**config.mk**
```make
export PLATFORM = asap7
export DESIGN_NAME = valid_clocking
export DESIGN_NICKNAME = d
export VERILOG_FILES = /design/src/rtl/handshake_clocking_pkg.sv /design/src/rtl/valid_clocking_stage.sv /design/src/rtl/valid_clocking.sv
export SDC_FILE = /design/constraint.sdc
export NUM_CORES = 1
export LEC_CHECK = 0
export BUFFER_PORTS_ARGS = -buffer_cell BUFx4_ASAP7_75t_R
export CELL_PAD_IN_SITES_DETAIL_PLACEMENT = 1
export CELL_PAD_IN_SITES_GLOBAL_PLACEMENT = 1
export CORE_ASPECT_RATIO = 1.2
export CORE_MARGIN = 3
export CORE_UTILIZATION = 48
export CORNER = BC
export CTS_BUF_LIST = BUFx16f_ASAP7_75t_R
export DETAILED_ROUTE_END_ITERATION = 7
export GPL_TIMING_DRIVEN = 0
export PLACE_DENSITY_LB_ADDON = 0.1
export SYNTH_ARGS = -nofsm -noshare
export SYNTH_HDL_FRONTEND = slang
export SYNTH_SLANG_ARGS = --single-unit
```
**constraint.sdc**
```tcl
# times in ps, capacitances in fF
create_clock -name clk -period 470 [get_ports clk]
set_input_delay 117.5 -clock clk [delete_from_list [all_inputs] [get_ports clk]]
set_output_delay 117.5 -clock clk [all_outputs]
set_load 0.5 [all_outputs]
```
**src/rtl/handshake_clocking_pkg.sv**
```systemverilog
// rtl/handshake_clocking_pkg.sv - shared limits, beat counter width and saturating increment for valid_clocking
package handshake_clocking_pkg;

    localparam int STAGES_MIN   = 1;
    localparam int STAGES_MAX   = 16;
    localparam int WIDTH_MIN    = 1;
    localparam int WIDTH_MAX    = 1024;
    localparam int BEAT_COUNT_W = 32;

    localparam logic [BEAT_COUNT_W-1:0] BEAT_COUNT_MAX = '1;

    function automatic logic [BEAT_COUNT_W-1:0] sat_inc(input logic [BEAT_COUNT_W-1:0] value);
        return (value == BEAT_COUNT_MAX) ? value : value + BEAT_COUNT_W'(1);
    endfunction

endpackage

```
**src/rtl/valid_clocking_stage.sv**
```systemverilog
// rtl/valid_clocking_stage.sv - one forward register stage: flag plus payload, loaded on advance
module valid_clocking_stage #(
    parameter int WIDTH = 32
) (
    input  logic             clk,
    input  logic             rst_n,
    input  logic             in_valid,
    input  logic [WIDTH-1:0] in_data,
    input  logic             adv,
    output logic             valid_q,
    output logic [WIDTH-1:0] data_q
);

    // Payload is only captured alongside a valid flag so idle beats never disturb data_q.
    always_ff @(posedge clk or negedge rst_n) begin
        if (!rst_n) begin
            valid_q <= 1'b0;
            data_q  <= '0;
        end else if (adv) begin
            valid_q <= in_valid;
            if (in_valid) begin
                data_q <= in_data;
            end
        end
    end

endmodule

```
**src/rtl/valid_clocking.sv**
```systemverilog
// rtl/valid_clocking.sv - STAGES-deep forward-registered valid/ready slice with bubble collapse; optional beat_count under VALID_CLOCKING_STATS_EN
module valid_clocking
    import handshake_clocking_pkg::*;
#(
    parameter int WIDTH  = 32,
    parameter int STAGES = 2
) (
    input  logic                    clk,
    input  logic                    rst_n,
    input  logic                    master_valid,
    input  logic [WIDTH-1:0]        master_data,
    output logic                    master_ready,
    output logic                    slave_valid,
    output logic [WIDTH-1:0]        slave_data,
    input  logic                    slave_ready,
    output logic                    busy
`ifdef VALID_CLOCKING_STATS_EN
    ,
    output logic [BEAT_COUNT_W-1:0] beat_count
`endif
);

    logic [STAGES-1:0] valid_q;
    logic [WIDTH-1:0]  data_q [STAGES];
    logic [STAGES-1:0] adv;

    // A stage may move when it is empty or when everything downstream of it moves.
    always_comb begin
        adv             = '0;
        adv[STAGES-1]   = ~valid_q[STAGES-1] | slave_ready;
        for (int i = STAGES - 2; i >= 0; i--) begin
            adv[i] = ~valid_q[i] | adv[i+1];
        end
    end

    for (genvar i = 0; i < STAGES; i++) begin : g_stage
        logic             in_valid;
        logic [WIDTH-1:0] in_data;

        if (i == 0) begin : g_head
            assign in_valid = master_valid;
            assign in_data  = master_data;
        end else begin : g_body
            assign in_valid = valid_q[i-1];
            assign in_data  = data_q[i-1];
        end

        valid_clocking_stage #(
            .WIDTH (WIDTH)
        ) u_stage (
            .clk      (clk),
            .rst_n    (rst_n),
            .in_valid (in_valid),
            .in_data  (in_data),
            .adv      (adv[i]),
            .valid_q  (valid_q[i]),
            .data_q   (data_q[i])
        );
    end

    assign master_ready = adv[0];
    assign slave_valid  = valid_q[STAGES-1];
    assign slave_data   = data_q[STAGES-1];
    assign busy         = |valid_q;

`ifdef VALID_CLOCKING_STATS_EN
    logic [BEAT_COUNT_W-1:0] beat_count_q;

    always_ff @(posedge clk or negedge rst_n) begin
        if (!rst_n) begin
            beat_count_q <= '0;
        end else if (slave_valid && slave_ready) begin
            beat_count_q <= sat_inc(beat_count_q);
        end
    end

    assign beat_count = beat_count_q;
`endif

endmodule

```
; Yosys cells after proc, flatten, opt, wreduce, memory -nomap -nowiden
; Index checks and enable logic that the tools add are counted.
[word_totals]
register_bits = 66
out_inout_bits = 35
wordCells = 11
[op_classes]
bitwise_logic = 4
n_reduce_logical = 3
[op_table]
columns = op, count
row1 = $reduce_and A2 Y1, 2
row2 = $not A1 Y1, 2
row3 = $or A1 B1 Y1, 2
row4 = $reduce_or A2 Y1, 1

; Logic depth before layout (Yosys ltp)
; Gate-level depths: netlist of run 1.
[depth]
ltp_word = 4
depth_mapped = 6

; Cells and area by module
; From an unflattened synthesis of run 1, not the netlist that was laid out.
[unflattened]
hier_cells = 294
hier_area_um2 = 45.271
[by_module_without_submodules]
columns = module, instances, cells_each, area_per_inst_um2, seq_area_each_um2
row1 = valid_clocking_stage, 2, 145, 22.439, 12.510
row2 = valid_clocking, 1, 4, 0.394, 0.000

; Worst setup path before layout of run 1
; OpenSTA, ideal clock, no wires.
[synth_path]
path_kind = input to output
startpoint = in slave_ready
endpoint = out master_ready
arrival_time_ps = 135.6
required_time_ps = 352.5
path_slack_ps = 216.9
cell_stages = 1
path_cell_list = OR3x1
[synth_between]
elab_chain_cells = 2
[synth_lines]
columns = item, line
row1 = from (decl), valid_clocking.sv:15  ; input logic slave_ready,
row2 = $or A1 B1 Y1, valid_clocking.sv:30  ; adv[STAGES-1] = ~valid_q[STAGES-1] | slave_ready;
row3 = $or A1 B1 Y1, valid_clocking.sv:32  ; adv[i] = ~valid_q[i] | adv[i+1];
row4 = to (decl), valid_clocking.sv:12  ; output logic master_ready,
; No other way between the ends.

; Worst setup path after layout of run 1
; Ends and elaborated chain as after synthesis.

==> results of run 1 <==
[area by class of cell]
type / instances / area, um2
clock buffers: 9 / 2.89
multi-input cells: 135 / 13.7
well taps: 74 / 2.16
inverters: 34 / 1.49
repair buffers: 70 / 7.14
flip-flops and latches: 66 / 25.0
fillers: 624 / 27.5
plain buffers: 17 / 2.16
tie cells: 66 / 2.89
clock inverters: 5 / 0.233
[path summary, 6_finish.rpt]
path | from | endpoint | slack [ps]
setup / recovery | slave_ready | master_ready | 177
hold / removal | g_stage[0].u_stage.data_q[15]$_DFFE_PN0P_ | g_stage[1].u_stage.data_q[15]$_DFFE_PN0P_ | 38
setup reg to reg | g_stage[1].u_stage.valid_q$_DFFE_PN0P_ | g_stage[1].u_stage.data_q[23]$_DFFE_PN0P_ | 296
hold reg to reg | g_stage[0].u_stage.data_q[15]$_DFFE_PN0P_ | g_stage[1].u_stage.data_q[15]$_DFFE_PN0P_ | 38
max in group asynchronous | rst_n | g_stage[0].u_stage.data_q[28]$_DFFE_PN0P_ | 323
min in group asynchronous | rst_n | g_stage[1].u_stage.data_q[12]$_DFFE_PN0P_ | 91
[critical path, stage by stage]
cell and delay (ps):
BUFx4 18, OR3x1 21, BUFx4 19
[logic make-up after synthesis]
group | after synthesis | share of synthesized area [%]
simple gates | 37 | 7.62
compound gates | 98 | 24.8
other cells | 1 | 0.103
flops | 66 | 58.9
buf+inv | 51 | 8.59
[power by group]
group,internal [uW],total (uW),switching [uW]
combinational,99.0,166,67.5
clock,176,265,89.3
sequential,230,258,28.0
total,505,690,185
[per-stage QoR]
stage / cells / hold WS, ps / total power (uW)
after detailed placement: 462 / 40.3 / 430
after global routing: 476 / 38.7 / 711
after global placement: 462 / 39.9 / 426
after CTS: 476 / 38.8 / 695
after floorplan: 318 / 39.5 / 358
final: 476 / 37.6 / 690
[state kept, by name (all words and copies together) (netlist names)]
signal / flops
g_stage.u_stage.valid_q: 2
g_stage.u_stage.data_q: 64
[routing by layer]
metal	GRT usage, %	vias to the layer above	share of wire, %
M5	2.82	0	6.6
M6	0	0	0
M7	0	-	0
M1	-	1034	-
M2	9.76	1546	32
M3	10.0	172	49
M4	3.33	42	13
[cells in the mapped netlist]
master | n | area share (%)
DFFASRHQNx1 | 66 | 59
INVx1 | 34 | 3.5
NOR2x1 | 34 | 7.0
AOI21x1 | 32 | 8.8
OA21x2 | 32 | 7.7
AO21x2 | 28 | 6.7
BUFx2 | 6 | 1.0
BUFx3 | 6 | 1.2
AO21x1 | 5 | 1.0
BUFx12f | 4 | 2.5
BUFx6f | 1 | 0.34
NAND2x1 | 1 | 0.21
OA31x2 | 1 | 0.52
OR2x2 | 1 | 0.21
OR3x1 | 1 | 0.21
TIEHIx1 | 1 | 0.10
==> out/results.tsv, run 1 <==
stage	metric	value	unit
status	outcome	complete, no violations	
grt	first-pass GRT wire length	1.56	mm
worst_setup_path	CP arrival	175	ps
sta	Max Freq	3410	MHz
route	post-DR wirelength/cell	2.11	um
floorplanning	core area	85.2	um2
route	Starting DRT DRC Count	66	
grt	largest net degree at the start of global routing	67	
worst_setup_path	Worst Setup End Kind	primary output	
route	Routed M4 length	127	um
floorplanning	Die H	16.3	um
sta	Slew HR	47.3	%
finish	Area growth syn-to-layout	36.0	%
worst_setup_path	worst r2r path cells	4	
sta	Setup violations, final	0	
clock_network	CTS resizes	0	
place	Placement Cell Area	54.6	um2
yosys	YS warnings	1	
clock_network	clock buffer depth	2	
grt	Total GRT Usage	5.24	%
sta	final worst setup slack	177	ps
clock_network	CTS tree	done	
worst_setup_path	Critical Path RT	353	ps
clock_network	Num CTS Buffers	9	
sta	final period utilization	62.3	%
yosys	Yosys cell types	16	
sta	setup TNS	0	ps
clock_network	Post-CTS Setup Inserts	0	
grt	vias in the first global route	2839	
floorplanning	cell row count	37	
clock_network	clock latency on the worst-skew pair	36	ps
finish	most frequent cells in the layout	BUFx4, DFFASRHQNx1, TIEHIx1, INVx1, NOR2x1	
yosys	Synth Instances	253	
finish	Diodes inserted	0	
sta	unrepaired setup endpoints after global routing	no	
sta	Least-Margin Pin Slew	169	ps
clock_network	clock transition at the registers of the reported paths	8	ps
route	TritonRoute pass-1 iters	4	
clock_network	Sink Count	66	
worst_setup_path	Startpoint Class	input pin	
yosys	Post-Syn Area	42.5	um2
power	Leakage	0.0269	uW
worst_setup_path	critical path class	in -> out	
finish	cell area after layout	57.7	um2
finish	Net count, final	435	
finish	proportion of layout cells with a drive suffix above 1	39.6	%
sta	Tmin final	293	ps
power	PD cells	11900	nW/um2
sta	pins over their slew limit	0	
yosys	Avg Cell Area, Syn	0.168	um2
finish	Layout Utilization	67.7	%
yosys	sequential share of the synthesized area	58.9	%
place	RePlAce Congestion	0.509	
floorplanning	Ports	71	
floorplanning	Chip Width	14.6	um
worst_setup_path	crit-path max FO	3	
route	Vias/cell	5.87	
route	M2 WL	323	um
route	vias	2794	
yosys	#FFs+latches synth	66	
finish	commonest non-fill, non-tap cell in the layout	BUFx4	
place	Port Buffers	70	
place	dpl ws	178	ps
clock_network	CTS H-tree lvls	3	
route	detailed-route DRC error count	0	
clock_network	CTS Hold Bufs	0	
hold_path	Hold Crit Class	reg -> reg	
route	Routed Antenna Nets	0	
floorplanning	initial core utilization	49.8	%
run	Max Cap Violations	0	
route	WL final	1.01	mm
route	M3 wire length	488	um
grt	Remaining Overflow, GRT	0	
place	Final HPWL DP	759	um
hold_path	hold path depth	1	
clock_network	root buf cell	BUFx16f	
sta	clock skew	2.53	ps
sta	endpoints failing hold	0	
floorplanning	die area	238	um2
power	VDD IR max	3790	uV
Power figures use the tool's default switching activity.
==> run 2, diff against run 1 <==
CORE_UTILIZATION = 45   (was 48)
clock period = 270 ps   (was 470 ps; I/O delays follow)
==> run 2 against run 1 <==
Clock skew increased by 1.3 ps; combinational power increased by 74%; clock-buffer cell count unchanged.
==> out/results.tsv, run 2 (synthesized netlist as in run 1, its figures left out) <==
stage	metric	value	unit	change
finish	register area	25.0	um2	unchanged
clock_network	clock latency on the worst-skew pair	37	ps	about the same
worst_setup_path	Startpoint Class	register		
sta	Tmin final	232	ps	
sta	endpoints failing hold	0		unchanged
worst_setup_path	cell family with most CP delay	buffers and inverters		
grt	first-pass GRT wire length	1.56	mm	+0.45%
clock_network	clock buffer depth	2		unchanged
route	Starting DRT DRC Count	48		-27%
power	VDD IR max	6240	uV	+64%
finish	proportion of layout cells with a drive suffix above 1	40.1	%	+0.55 points
clock_network	CTS H-tree lvls	3		unchanged
sta	clock skew	3.81	ps	+1.28 ps
grt	Remaining Overflow, GRT	0		unchanged
power	Clk network pwr share	39.0	%	+0.6 points
floorplanning	initial core utilization	47.0	%	-2.8 points
clock_network	CTS resizes	0		unchanged
worst_setup_path	crit-path max FO	10		+7
finish	most frequent cells in the layout	BUFx4, DFFASRHQNx1, TIEHIx1, INVx1, NOR2x1		
sta	Setup violations, final	0		unchanged
finish	max reg flops	64		unchanged
sta	final worst setup slack	37.7	ps	-139 ps
clock_network	Num CTS Buffers	9		unchanged
grt	vias in the first global route	2802		-1.3%
route	vias	2797		+0.11%
route	Routed Antenna Nets	0		unchanged
finish	largest registers	g_stage.u_stage.data_q (64), g_stage.u_stage.valid_q (2)		
run	Max Cap Violations	0		unchanged
finish	Area growth syn-to-layout	36.4	%	
finish	Top reg by flops	g_stage.u_stage.data_q		
finish	Net count, final	435		unchanged
sta	final period utilization	86.0	%	
place	Final HPWL DP	739	um	-2.7%
power	Seq pwr share	37.1	%	-0.4 points
power	Internal Power	881	uW	+75%
clock_network	Sink Count	66		unchanged
sta	Slew HR	60.1	%	+13 points
route	M2 WL	347	um	+7.4%
worst_setup_path	Max stage delay on crit path	41	ps	+20 ps
power	Leakage	0.0270	uW	+0.30%
worst_setup_path	Buf/Inv on CP	3		+1
grt	largest net degree at the start of global routing	67		unchanged
worst_setup_path	critical path class	reg -> out		
worst_setup_path	Worst Setup End Kind	primary output		
grt	Total GRT Usage	5.03	%	-0.22 points
sta	Max Freq	4300	MHz	
power	PD cells	20900	nW/um2	+75%
finish	area of the multi-input gates	13.7	um2	unchanged
sta	pins over their slew limit	0		unchanged
clock_network	root buf cell	BUFx16f		
place	RePlAce Congestion	0.523		+2.8%
power	Sw Share	27.1	%	+0.36 points
route	post-DR wirelength/cell	2.09	um	-0.93%
worst_setup_path	critical path's slowest cell	DFFASRHQNx1		
clock_network	Post-CTS Setup Inserts	0		unchanged
place	dpl ws	72.0	ps	-106 ps
power	sw power	328	uW	+78%
floorplanning	Chip Width	14.9	um	+1.9%
route	M3 wire length	467	um	-4.3%
power	proportion of power drawn by combinational gates	23.9	%	-0.2 points
sta	Least-Margin Pin Slew	128	ps	-41.0 ps
floorplanning	Die H	16.6	um	+2.1%
finish	fillers	636		+1.9%
route	Vias/cell	5.83		-0.73%
floorplanning	Ports	71		unchanged
hold_path	Hold Crit Class	reg -> reg		
route	WL final	1.00	mm	about the same
floorplanning	die area	247	um2	+4.0%
route	detailed-route DRC error count	0		unchanged
clock_network	CTS Hold Bufs	0		unchanged
clock_network	CTS tree	done		
floorplanning	cell row count	38		+2.7%
finish	Diodes inserted	0		unchanged
place	Port Buffers	70		unchanged
sta	setup TNS	0	ps	unchanged
clock_network	clock transition at the registers of the reported paths	8	ps	about the same
route	Routed M4 length	109	um	-14%
worst_setup_path	CP Cell Sequence	BUFx6f > BUFx2 > OR3x1 > BUFx4		
status	outcome	complete, no violations		
floorplanning	core area	90.3	um2	+6.0%
finish	commonest non-fill, non-tap cell in the layout	BUFx4		
worst_setup_path	CP arrival	165	ps	-11 ps
worst_setup_path	reg-to-reg slack, setup	92	ps	-204 ps
route	TritonRoute pass-1 iters	4		unchanged
worst_setup_path	Critical Path RT	203	ps	-150 ps
sta	unrepaired setup endpoints after global routing	no		
-- run 2: changes by cell type in the layout (fill, tap and decap cells not counted), sizes merged --
cell	previous run	this run
INV	39	41
-- run 2: worst paths after layout --
path / startpoint / to / depth (start not counted)
max: g_stage[0].u_stage.valid_q$_DFFE_PN0P_ / master_ready / 4
min: g_stage[0].u_stage.data_q[25]$_DFFE_PN0P_ / g_stage[1].u_stage.data_q[25]$_DFFE_PN0P_ / 1
max reg2reg: g_stage[1].u_stage.valid_q$_DFFE_PN0P_ / g_stage[1].u_stage.data_q[17]$_DFFE_PN0P_ / 4
min reg2reg: g_stage[0].u_stage.data_q[25]$_DFFE_PN0P_ / g_stage[1].u_stage.data_q[25]$_DFFE_PN0P_ / 1
max in group asynchronous: rst_n / g_stage[1].u_stage.data_q[20]$_DFFE_PN0P_ / 1
min in group asynchronous: rst_n / g_stage[0].u_stage.data_q[27]$_DFFE_PN0P_ / 1
-- run 2: per-stage QoR --
stage / instances / hold slack, ps / power (uW) / cell area [um2] / util, %
global placement: 464 / 39.9 / 742 / 54.7 / 60.5
CTS: 480 / 39.1 / 1220 / 57.9 / 64.1
global route: 480 / 39.6 / 1250 / 57.9 / 64.1
finish: 480 / 38.4 / 1210 / 57.9 / 64.1
detailed placement: 464 / 40.2 / 747 / 54.7 / 60.5
floorplan: 318 / 39.5 / 623 / 45.3 / -
-- run 2: power by group through the flow --
| stage | sequential [uW] | clock [uW] | combinational (uW) |
|---|---|---|---|
| 2_1_floorplan | 447 | 0 | 176 |
| 3_3_place_gp | 452 | 0 | 291 |
| 3_5_place_dp | 453 | 0 | 294 |
| 4_1_cts | 449 | 474 | 296 |
| 5_1_grt | 452 | 489 | 308 |
| 6_report | 448 | 472 | 289 |
-- run 2: worst reg2reg max path, delay by kind of cell, from the launching register on --
kind	cells	stage delay [ps]
compound gates	1	19
flops	1	56
simple gates	2	59
buf+inv	1	29
-- run 2: final cells by class --
cell class / count / share of cell area [%]
flip-flops and latches: 66 / 43.2
multi-input cells: 135 / 23.7
repair buffers: 70 / 12.3
clock buffers: 9 / 4.98
tie cells: 66 / 4.98
well taps: 76 / 3.83
plain buffers: 17 / 3.73
inverters: 34 / 2.57
clock inverters: 7 / 0.629
-- run 2: layer usage --
metal / share of wire, % / vias up / global-route usage [%]
M1: - / 1036 / -
M2: 35 / 1549 / 9.55
M3: 47 / 160 / 9.40
M4: 11 / 52 / 2.92
M5: 7.9 / 0 / 2.95
M6: 0 / 0 / 0
M7: 0 / - / 0
==> run 3, diff against run 2 <==
CELL_PAD_IN_SITES_GLOBAL_PLACEMENT = 2   (was 1)
CORE_UTILIZATION = 38   (was 45)
==> run 3 against run 2 <==
Worst setup slack improved by 0.27 ps; via count fell by 2.0%; global-route usage fell by 0.56 points; clock-buffer cell count did not move; largest cell class unchanged; highest routed layer unchanged.
==> out/results.tsv, run 3 (synthesized netlist as in run 1, its figures left out) <==
stage	metric	value	unit	change
sta	pins over their slew limit	0		unchanged
clock_network	CTS Hold Bufs	0		unchanged
worst_setup_path	Startpoint Class	register		
power	Clk network pwr share	39.2	%	+0.2 points
finish	Diodes inserted	0		unchanged
floorplanning	Ports	71		unchanged
clock_network	Sink Count	66		unchanged
power	Sw Share	27.1	%	-0.054 points
worst_setup_path	CP arrival	165	ps	about the same
place	Port Buffers	70		unchanged
clock_network	clock buffer depth	2		unchanged
sta	Max Freq	4310	MHz	+0.12%
power	VDD IR max	7080	uV	+13%
grt	first-pass GRT wire length	1.52	mm	-2.7%
power	Internal Power	882	uW	+0.12%
run	Max Cap Violations	0		unchanged
floorplanning	cell row count	41		+7.9%
route	M3 wire length	443	um	-5.1%
floorplanning	core area	106	um2	+18%
power	sw power	328	uW	-0.15%
clock_network	Post-CTS Setup Inserts	0		unchanged
route	detailed-route DRC error count	0		unchanged
floorplanning	Die H	17.6	um	+5.6%
route	TritonRoute pass-1 iters	4		unchanged
power	proportion of power drawn by combinational gates	23.8	%	about the same
sta	Least-Margin Pin Slew	138	ps	+10.3 ps
power	PD cells	20800	nW/um2	-0.30%
worst_setup_path	Buf/Inv on CP	3		unchanged
sta	Slew HR	56.9	%	-3.2 points
finish	commonest non-fill, non-tap cell in the layout	BUFx4		
clock_network	root buf cell	BUFx16f		
place	Final HPWL DP	738	um	about the same
sta	endpoints failing hold	0		unchanged
grt	M4 Use GR	2.79	%	-0.13 points
clock_network	clock latency on the worst-skew pair	37	ps	about the same
sta	Tmin final	232	ps	-0.273 ps
worst_setup_path	CP Cell Sequence	BUFx6f > BUFx2 > OR3x1 > BUFx4		
worst_setup_path	cell family with most CP delay	buffers and inverters		
worst_setup_path	critical path class	reg -> out		
floorplanning	initial core utilization	39.9	%	-7.1 points
grt	Total GRT Usage	4.47	%	-0.56 points
finish	Net count, final	435		unchanged
route	Routed Antenna Nets	0		unchanged
clock_network	Num CTS Buffers	9		unchanged
sta	final period utilization	85.9	%	-0.10 points
sta	unrepaired setup endpoints after global routing	no		
power	Leakage	0.0271	uW	+0.12%
grt	Remaining Overflow, GRT	0		unchanged
finish	Area growth syn-to-layout	36.9	%	
finish	fillers	723		+14%
finish	max reg flops	64		unchanged
route	M2 WL	351	um	+1.2%
grt	most used routing layer	M2		
route	WL final	983	um	-2.1%
clock_network	CTS resizes	0		unchanged
grt	M3 track demand over resource	8.02	%	-1.4 points
finish	Top reg by flops	g_stage.u_stage.data_q		
clock_network	clock transition at the registers of the reported paths	8	ps	about the same
sta	clock skew	2.54	ps	-1.27 ps
worst_setup_path	Max stage delay on crit path	41	ps	about the same
worst_setup_path	crit-path max FO	10		unchanged
clock_network	CTS tree	done		
route	Vias/cell	5.64		-3.2%
finish	area of the multi-input gates	13.7	um2	unchanged
finish	proportion of layout cells with a drive suffix above 1	40.3	%	+0.25 points
worst_setup_path	critical path's slowest cell	DFFASRHQNx1		
route	Starting DRT DRC Count	29		-40%
route	post-DR wirelength/cell	2.02	um	-3.3%
hold_path	Hold Crit Class	reg -> reg		
grt	largest net degree at the start of global routing	67		unchanged
worst_setup_path	Critical Path RT	203	ps	about the same
floorplanning	Chip Width	15.6	um	+5.3%
sta	setup TNS	0	ps	unchanged
grt	vias in the first global route	2742		-2.1%
finish	largest registers	g_stage.u_stage.data_q (64), g_stage.u_stage.valid_q (2)		
power	Power, Total	1210	uW	about the same
route	Routed M4 length	109	um	unchanged
route	vias	2742		-2.0%
finish	register area	25.0	um2	unchanged
floorplanning	die area	275	um2	+11%
status	outcome	complete, no violations		
place	RePlAce Congestion	0.515		-1.5%
sta	Setup violations, final	0		unchanged
clock_network	CTS H-tree lvls	3		unchanged
worst_setup_path	Worst Setup End Kind	primary output		
finish	most frequent cells in the layout	BUFx4, DFFASRHQNx1, TIEHIx1, INVx1, NOR2x1		
grt	GR Util M2	8.55	%	-1.0 points
power	Seq pwr share	37.0	%	about the same
run 3: changes by cell type in the layout (fill, tap and decap cells not counted):
cell   previous run  this run
INVx3             0         1
INVx1            37        36
run 3: final timing paths:
path                       cells past startpoint  slack (ps)                                 startpoint                                         to
setup / recovery                               4          38     g_stage[0].u_stage.valid_q$_DFFE_PN0P_                               master_ready
hold / removal                                 1          39  g_stage[0].u_stage.data_q[24]$_DFFE_PN0P_  g_stage[1].u_stage.data_q[24]$_DFFE_PN0P_
setup reg to reg                               4          95     g_stage[1].u_stage.valid_q$_DFFE_PN0P_   g_stage[1].u_stage.data_q[3]$_DFFE_PN0P_
hold reg to reg                                1          39  g_stage[0].u_stage.data_q[24]$_DFFE_PN0P_  g_stage[1].u_stage.data_q[24]$_DFFE_PN0P_
max in group asynchronous                      1         187                                      rst_n     g_stage[0].u_stage.valid_q$_DFFE_PN0P_
min in group asynchronous                      1          47                                      rst_n   g_stage[0].u_stage.data_q[8]$_DFFE_PN0P_
run 3: layout make-up:
class | instances | share of cell area [%]
clock buffer | 9 | 4.97
timing repair buffer | 70 | 12.3
tie | 66 | 4.97
inverter | 34 | 2.56
clock inverter | 7 | 0.677
tap | 82 | 4.11
buffer | 17 | 3.71
sequential | 66 | 43.1
multi-input combinational | 135 | 23.7
run 3: power groups by stage:
stage	logic (uW)	registers, uW	clock network, uW
after CTS	295	449	479
after detailed placement	294	453	0
after global routing	306	452	493
final	288	448	474
after floorplan	176	447	0
after global placement	291	452	0
run 3: through the flow:
step	setup slack (ps)	util, %	std cells	area (um2)	hold slack [ps]
final	38.0	54.6	486	58.1	38.5
after global routing	32.9	54.6	486	58.1	39.7
after CTS	37.1	54.6	486	58.1	39.2
after detailed placement	72.6	51.5	470	54.8	40.5
after global placement	73.9	51.5	470	54.8	40.0
after floorplan	102	-	318	45.3	39.5
run 3: routing by layer:
metal  vias to the layer above  share of wire [%]
M7                           -                  0
M3                         119                 45
M2                        1527                 36
M6                           0                  0
M1                        1036                  -
M4                          60                 11
M5                           0                8.0
